### config.mk
export PLATFORM = asap7
export DESIGN_NAME = alu_exec_sequencer
export DESIGN_NICKNAME = d
export VERILOG_FILES = /design/src/rtl/alu_exec_sequencer.sv
export SDC_FILE = /design/constraint.sdc
export NUM_CORES = 1
export LEC_CHECK = 0
export BUFFER_PORTS_ARGS = -buffer_cell BUFx2_ASAP7_75t_R
export CORE_ASPECT_RATIO = 1.2
export CORE_UTILIZATION = 61
export CORNER = WC
export CTS_BUF_LIST = BUFx4_ASAP7_75t_R BUFx8_ASAP7_75t_R
export CTS_CLUSTER_SIZE = 8
export DETAILED_ROUTE_END_ITERATION = 16
export GPL_TIMING_DRIVEN = 0
export HOLD_SLACK_MARGIN = 10.0
export PLACE_DENSITY = 0.91
export SKIP_LAST_GASP = 1
export SYNTH_ARGS = -nofsm -noshare
export SYNTH_HDL_FRONTEND = slang
export SYNTH_SLANG_ARGS = --single-unit
### constraint.sdc
# times in ps, capacitances in fF
create_clock -name clk -period 939 [get_ports clk]
set_input_delay 140.85 -clock clk [delete_from_list [all_inputs] [get_ports clk]]
set_output_delay 140.85 -clock clk [all_outputs]
set_load 3 [all_outputs]
### src/rtl/alu_exec_sequencer.sv
// Multicycle sequencer for the 16-bit RISC ALU and data memory, one instruction at a time.
// Outputs are registered from the next-state decode; a watchdog aborts stuck EXEC/MEM phases.
module alu_exec_sequencer #(
  parameter int TIMEOUT_CYCLES = 64,
  parameter int CNT_W          = 16
) (
  input  logic             clk,
  input  logic             rst_n,
  input  logic             instr_valid,
  input  logic [15:0]      instr,
  output logic             instr_ready,
  output logic [3:0]       opcode,
  output logic [5:0]       offset,
  output logic             isALUOP,
  output logic             isLoadStore,
  input  logic             isALUFinished,
  input  logic             execute_branch,
  input  logic             jump_flag,
  output logic             memRead,
  output logic             memWrite,
  input  logic             mem_done,
  output logic             reg_write,
  output logic [2:0]       rd_addr,
  output logic [1:0]       pc_sel,
  output logic             fetchNextInst,
  output logic             busy,
  output logic             illegal_op,
  output logic             timeout_err,
  output logic [CNT_W-1:0] instr_count
);

  localparam int WD_W = (TIMEOUT_CYCLES > 2) ? $clog2(TIMEOUT_CYCLES) : 1;

  typedef enum logic [2:0] {IDLE, DECODE, EXEC, MEM, WB, RELEASE} state_t;

  state_t          state_q, state_d;
  logic [3:0]      op_d;
  logic [5:0]      off_d;
  logic [2:0]      rd_d;
  logic [1:0]      pc_sel_d;
  logic [WD_W-1:0] wd_q, wd_d;
  logic            no_retire_q, no_retire_d;
  logic            illegal_d, timeout_d, wd_hit;
  logic            unused_instr;

  assign unused_instr = ^instr[8:6];
  assign wd_hit       = (wd_q == WD_W'(TIMEOUT_CYCLES - 1));

  always_comb begin
    state_d     = state_q;
    op_d        = opcode;
    off_d       = offset;
    rd_d        = rd_addr;
    pc_sel_d    = pc_sel;
    wd_d        = wd_q;
    no_retire_d = no_retire_q;
    illegal_d   = 1'b0;
    timeout_d   = timeout_err;
    case (state_q)
      IDLE: begin
        if (instr_valid && instr_ready) begin
          op_d        = instr[15:12];
          rd_d        = instr[11:9];
          off_d       = instr[5:0];
          no_retire_d = 1'b0;
          state_d     = DECODE;
        end
      end
      DECODE: begin
        if (opcode >= 4'd13) begin
          illegal_d   = 1'b1;
          pc_sel_d    = 2'b00;
          no_retire_d = 1'b1;
          state_d     = RELEASE;
        end else if (!(isALUFinished || execute_branch || jump_flag)) begin
          // flags from the previous instruction must have been cleared first
          wd_d    = '0;
          state_d = EXEC;
        end
      end
      EXEC: begin
        wd_d = wd_q + 1'b1;
        if (jump_flag) begin
          pc_sel_d = 2'b10;
          state_d  = RELEASE;
        end else if (execute_branch) begin
          pc_sel_d = 2'b01;
          state_d  = RELEASE;
        end else if (isALUFinished) begin
          if (opcode <= 4'd1) begin
            wd_d    = '0;
            state_d = MEM;
          end else if (opcode <= 4'd9) begin
            state_d = WB;
          end else begin
            pc_sel_d = 2'b00;
            state_d  = RELEASE;
          end
        end else if (wd_hit) begin
          timeout_d   = 1'b1;
          pc_sel_d    = 2'b00;
          no_retire_d = 1'b1;
          state_d     = RELEASE;
        end
      end
      MEM: begin
        wd_d = wd_q + 1'b1;
        if (mem_done) begin
          if (opcode == 4'd0) begin
            state_d = WB;
          end else begin
            pc_sel_d = 2'b00;
            state_d  = RELEASE;
          end
        end else if (wd_hit) begin
          timeout_d   = 1'b1;
          pc_sel_d    = 2'b00;
          no_retire_d = 1'b1;
          state_d     = RELEASE;
        end
      end
      WB: begin
        pc_sel_d = 2'b00;
        state_d  = RELEASE;
      end
      RELEASE: state_d = IDLE;
      default: state_d = IDLE;
    endcase
  end

  // Outputs are decoded from the next state so they change on the same edge as the state.
  always_ff @(posedge clk or negedge rst_n) begin
    if (!rst_n) begin
      state_q       <= IDLE;
      wd_q          <= '0;
      no_retire_q   <= 1'b0;
      instr_ready   <= 1'b0;
      opcode        <= '0;
      offset        <= '0;
      rd_addr       <= '0;
      isALUOP       <= 1'b0;
      isLoadStore   <= 1'b0;
      memRead       <= 1'b0;
      memWrite      <= 1'b0;
      reg_write     <= 1'b0;
      pc_sel        <= 2'b00;
      fetchNextInst <= 1'b0;
      busy          <= 1'b0;
      illegal_op    <= 1'b0;
      timeout_err   <= 1'b0;
      instr_count   <= '0;
    end else begin
      state_q       <= state_d;
      wd_q          <= wd_d;
      no_retire_q   <= no_retire_d;
      instr_ready   <= (state_d == IDLE);
      opcode        <= op_d;
      offset        <= off_d;
      rd_addr       <= rd_d;
      isALUOP       <= (state_d == EXEC) && (op_d >= 4'd2) && (op_d <= 4'd12);
      isLoadStore   <= (state_d == EXEC) && (op_d <= 4'd1);
      memRead       <= (state_d == MEM) && (op_d == 4'd0);
      memWrite      <= (state_d == MEM) && (op_d == 4'd1);
      reg_write     <= (state_d == WB);
      pc_sel        <= pc_sel_d;
      fetchNextInst <= (state_d == RELEASE);
      busy          <= (state_d != IDLE);
      illegal_op    <= illegal_d;
      timeout_err   <= timeout_d;
      if (state_q == RELEASE && !no_retire_q)
        instr_count <= instr_count + 1'b1;
    end
  end

endmodule

# [Word-level counts from Yosys, hierarchy flattened]
# Index checks and enable logic that the tools add are counted.
[op_classes] n_reduce_logical=24 n_addsub=2 n_mux=47 eq_ne=22 order_cmp=6
[ops] operator="$mux 6" n=6
[ops] operator="$mux 3" n=9
[ops] operator="$mux 2" n=9
[ops] operator="$pmux 6 s3" n=1
[ops] operator="$add 16x1->16 const B" n=1
[ops] operator="$mux 1" n=16
[ops] operator="$ne 2x2->1 const B" n=8
[ops] operator="$pmux 3 s5" n=1
[ops] operator="$eq 3x2->1 const B" n=4
[ops] operator="$eq 3x3->1 const B" n=4
[ops] operator="$ne 5x5->1 const B" n=2
[ops] operator="$reduce_and 5->1" n=2
[ops] operator="$le 4x1->1 const B" n=2
[ops] operator="$le 4x4->1 const B" n=2
[ops] operator="$logic_not 4->1" n=2
[ops] operator="$mux 4" n=2
[ops] operator="$pmux 2 s4" n=1
[ops] operator="$reduce_bool 4->1" n=2
[ops] operator="$logic_and 1x1->1" n=7
[ops] operator="$reduce_and 7->1" n=1
[ops] operator="$add 6x1->6 const B" n=1
[ops] operator="$eq 6x6->1 const B" n=1
[ops] operator="$logic_not 3->1" n=2
[ops] operator="$reduce_bool 3->1" n=2
[ops] operator="other kinds (12)" n=13
[totals] inputBits=23 out_inout_bits=41 regBits=51

# [Longest topological paths before layout]
[logic_depth] word_depth=10 ltp_mapped=8

# [Least setup slack after synthesis]
# Ideal clock, no wire load.
[synth_timing] path_kind="register to register" startpoint="register instr_count[1]" endpoint="register instr_count[14]" path_slack_ps=457.0 arrival_ps=443.3 stages_incl_launch_ff=7 cell_sequence="DFFASRHQNx1 > OR2x2 > OR5x1 > OR5x1 > BUFx3 > OR5x1 > XNOR2x1"
[synth_between] elab_chain_len=1
[synth_rtl] element="from (decl)" line="29" rtl="output logic [CNT_W-1:0] instr_count"
[synth_rtl] element="from (signal assigned)" line="171" rtl="instr_count <= instr_count + 1'b1;"
[synth_rtl] element="$add 16x1->16" line="171"
# Every way passes these cells.
# A chain may end at the register's enable or synchronous reset.

# [Final worst setup path]
[layout_timing] startpoint="register state_q[1]" endpoint="register instr_count[14]"
[layout_between] elab_chain_len=2
[layout_rtl] element="from (decl)" line="36" rtl="state_t state_q, state_d;"
[layout_rtl] element="from (signal assigned)" line="153" rtl="state_q <= state_d;"
[layout_rtl] element="$eq 3x3->1" line="170" rtl="if (state_q == RELEASE && !no_retire_q)"
[layout_rtl] element="$logic_and 1x1->1" line="170"
# Every way passes these cells.

==> run summary <==
The starting density of the core is a little over three fifths. The most critical setup path has its startpoint at state_q[1]$_DFF_PN0_. The clock network accounts for between 10% and 20% of the total power. The reg-to-reg startpoint is state_q[1]$_DFF_PN0_. The arrival time of the worst setup path is between 500 and 600 ps. The run finished with clean final reports.

The number of primary I/O pins came out at 64. STA classifies the critical path endpoint as a flop. Power comes to between 0.15 and 0.2 mW. The detailed router finished its first iteration with roughly 110 violations. The number of vias in the routed layout is roughly 2900. The fmax came out at 1.94 GHz. The fraction of layout cells with a size suffix above 1 came out at between 30% and 40%.

The wire length of the first global-routing pass is around 1.2 mm. The longest individual stage delay on the worst path is 121 ps. The area enclosed by the die boundary came out at around 100 sq um. After clock tree synthesis, the clock-pin slew on the worst setup and hold paths is roughly 44 ps. Buffers added to address setup during post-CTS repair amount to 0. The layout-stage area growth over the synthesis result is 24.9%. The total of fill cells in the finished design is around 320. The design internal power is approximately 0.11 mW. The total global-route track usage is around 9.2%. After routing, the total negative slack on setup checks comes to 0 ps. The number of buffer and inverter instances along the worst setup path is 2. The number of H-tree levels is 2. The cell area power density came out at 3750 mW/mm^2. The class of the most critical hold timing path is in -> async. Counting every sink on the clock net gives 51. The smallest clock period supported by the final layout is computed as just over 500 ps. In the synthesized netlist, the cells that appear most often are INVx1_ASAP7_75t_R (52), DFFASRHQNx1_ASAP7_75t_R (51), AO21x1_ASAP7_75t_R (20). The total count of hold-check failures in the final report is 0. The cell that appears most often on the critical path is OR5x1_ASAP7_75t_R.

The leading area contributor after synthesis is DFFASRHQNx1_ASAP7_75t_R. After synthesis, the mean cell area works out to about 0.14 sq um. Clock tree synthesis inserted a total of 5 buffers. The slack of the worst reg-to-reg path is 425 ps.

Across the run, the number of max-cap violations was 0. The share of synthesized area occupied by flip-flops and latches came out at between 40 and 50%. The detail route stage leaves a number of antenna-violating nets equal to 0. The horizontal die dimension is slightly above 9 um. The share of total power in sequential cells is 37.4%. Before antenna repair, the detailed router went through 4 iterations. The count of buffers from port buffering is 59. The final-report max-slew violation count came out at 0.

The wire length per cell is ~1.6 um. The post-detailed-route via-to-cell ratio is 6.29. The maximum net fanout on the critical path is 9. The clock tree skew after final layout is roughly 6.9 ps.

In the synthesized netlist the dominant register cell turns out to be DFFASRHQNx1_ASAP7_75t_R. The fraction of the cycle the final worst path needs is a little over half. The core region area is 63.0 sq um. Clock latency on the worst-skew pair, taken at its later pin, is ~86 ps. Counting flops with an async set or reset pin after synthesis yields a share of 100%. The number of resized instances in the post-cts repair step is 0.

The DRC violation count after routing came out at 0. STA classifies the critical path startpoint as a flop. Traced cell by cell, the critical path runs through INVx2 > OR5x1 > OR5x1 > BUFx3 > OR5x1 > XNOR2x1. The static leakage came out at 502 nW. The synthesized design contains 51 register bits. The gate family responsible for the most delay along the worst path is simple AND/OR/NAND/NOR gates. The total net switching power is roughly 0.075 mW.

The maximum number of pins on one net before global-route repair came out at 21. The netlist area before placement is around 40 sq um. The standard-cell row count is 32.

The number of nets in the finished design is 413. In the synthesized netlist, the number of instances is between 200 and 300. The final estimated routing congestion in global placement came out at between 0.5 and 0.6. The switching power share of the total came out at 40.9%. The maximum buffer depth of the clock tree came out at 2. The HPWL after detailed placement is between 500 and 600 um. The master of the slowest instance on the critical path is DFFASRHQNx1_ASAP7_75t_R. The number of distinct library cell variants in the gate-level netlist after synthesis came out at 28. The CTS tree is built. The synthesis warning total came out at 1. The final count of negative-setup-slack endpoints is 0. The setup path with the least slack is of type reg -> reg. The most common cell in the synthesized netlist is INVx1_ASAP7_75t_R.

For the pin with the worst max-slew slack, the measured transition is roughly 120 ps. For this run the aggregate overflow at the end of global routing stands at 0. Summed over its instances, the top area cell type makes up 49.1% of the synthesized netlist area. Clock tree synthesis selected as its root buffer the cell BUFx4_ASAP7_75t_R.

The relative slew slack is 61.6%. Ranked by total cell area, the synthesized netlist is headed by DFFASRHQNx1_ASAP7_75t_R (49%), INVx1_ASAP7_75t_R (5.8%), AO21x1_ASAP7_75t_R (4.4%), XNOR2x2_ASAP7_75t_R (4.1%), AND2x2_ASAP7_75t_R (3.1%). Setup repair after global routing left no endpoint under its margin.

Measured in cells, the most critical reg-to-reg path has a length of 6. The y dimension of the die is roughly 11 um. The worst path required time came out at between 900 and 1000 ps. The part of the total power dissipated in combinational logic is about 50%. The number of global-route vias before repair came out at about 2800. The final antenna diode count came out at 0.

The endpoint identified for the worst register-to-register timing path is instr_count[14]$_DFFE_PN0P_. The total of hold buffers inserted after clock tree synthesis is 0. The total routed wirelength is a little over 700 um. The largest voltage drop on the vdd net came out at 0.00112 V.
-- power groups by stage --
| stage | Sequential, mW | Combinational (mW) | Clock, mW |
|---|---|---|---|
| 5_1_grt | 0.0699 | 0.0938 | 0.0279 |
| 3_5_place_dp | 0.0701 | 0.0894 | 0 |
| 4_1_cts | 0.0689 | 0.0897 | 0.0263 |
| 3_3_place_gp | 0.0699 | 0.0876 | 0 |
| 2_1_floorplan | 0.0688 | 0.0688 | 0 |
| 6_report | 0.0689 | 0.0895 | 0.0260 |
-- cells by family after synthesis --
| logic type | synth area share [%] |
|---|---|
| AND/OR/NAND/NOR | 20.9 |
| XOR/XNOR | 5.41 |
| AO/OA/AOI/OAI | 16.0 |
| other | 0.111 |
| flip-flops | 49.1 |
| buffers and inverters | 8.41 |
-- layout make-up --
| type | instances | area (sq um) | share of cell area (%) |
|---|---|---|---|
| repair buffers | 61 | 4.77 | 9.70 |
| tie cells | 51 | 2.23 | 4.54 |
| well taps | 64 | 1.87 | 3.80 |
| clock inverters | 3 | 0.481 | 0.979 |
| inverters | 53 | 2.33 | 4.75 |
| flip-flops and latches | 51 | 19.3 | 39.3 |
| plain buffers | 13 | 0.977 | 1.99 |
| clock buffers | 5 | 0.510 | 1.04 |
| multi-input cells | 154 | 16.7 | 33.9 |
-- sequential cells by signal, summed over array words and instances, names as in the netlist, 2 cells and up --
| name | cells |
|---|---|
| rd_addr | 3 |
| instr_count | 16 |
| opcode | 4 |
| state_q | 3 |
| offset | 6 |
| wd_q | 6 |
| pc_sel | 2 |
-- how the worst max path moves through the flow --
stage / slack [ps] / to / cells past startpoint
floorplan: 457 / instr_count[14]$_DFFE_PN0P_ / 6
global placement: 435 / instr_count[14]$_DFFE_PN0P_ / 6
detailed placement: 433 / instr_count[14]$_DFFE_PN0P_ / 6
CTS: 428 / instr_count[14]$_DFFE_PN0P_ / 6
global route: 413 / instr_count[14]$_DFFE_PN0P_ / 6
finish: 425 / instr_count[14]$_DFFE_PN0P_ / 6
-- metal layers --
metal  track usage, %  routed length, um  up-vias  share of wire [%]
M7                  0                  0        -                  0
M6                  0                  0        0                  0
M5               3.55                 36        0                5.0
M4               2.55                 70       39                9.7
M3               20.3                379      189                 52
M2               18.7                236     1549                 33
M1                  -                  -     1086                  -
-- per-stage QoR --
step	hold slack [ps]	utilization (%)	std cells	cell area, sq um	setup slack, ps
2_1_floorplan	106	-	322	41.5	457
3_3_place_gp	99.1	75.7	445	47.7	435
3_5_place_dp	99.2	76.5	447	48.2	433
4_1_cts	55.9	78.0	455	49.1	428
5_1_grt	54.2	78.0	455	49.1	413
6_report	56.3	78.0	455	49.1	425
-- cell usage in the layout, fill, tap and decap left out, types with 3 or more instances in the layout --
cell                     synthesis  final
BUFx2_ASAP7_75t_R               11     70
INVx1_ASAP7_75t_R               52     52
DFFASRHQNx1_ASAP7_75t_R         51     51
TIEHIx1_ASAP7_75t_R              1     51
AO21x1_ASAP7_75t_R              20     20
AND2x2_ASAP7_75t_R              14     14
AND4x1_ASAP7_75t_R              12     12
OA21x2_ASAP7_75t_R              12     12
NOR2x1_ASAP7_75t_R              11     11
OR3x1_ASAP7_75t_R               11     11
XNOR2x2_ASAP7_75t_R             10     10
OR4x1_ASAP7_75t_R                9      9
OR2x2_ASAP7_75t_R                7      7
OAI21x1_ASAP7_75t_R              7      7
NAND2x1_ASAP7_75t_R              6      6
OR5x1_ASAP7_75t_R                5      5
BUFx4_ASAP7_75t_R                0      5
AND3x1_ASAP7_75t_R               4      4
AOI211x1_ASAP7_75t_R             4      4
AO32x1_ASAP7_75t_R               4      4
NOR3x1_ASAP7_75t_R               4      4
AO22x1_ASAP7_75t_R               3      3
XNOR2x1_ASAP7_75t_R              3      3
Power figures use the tool's default switching activity.
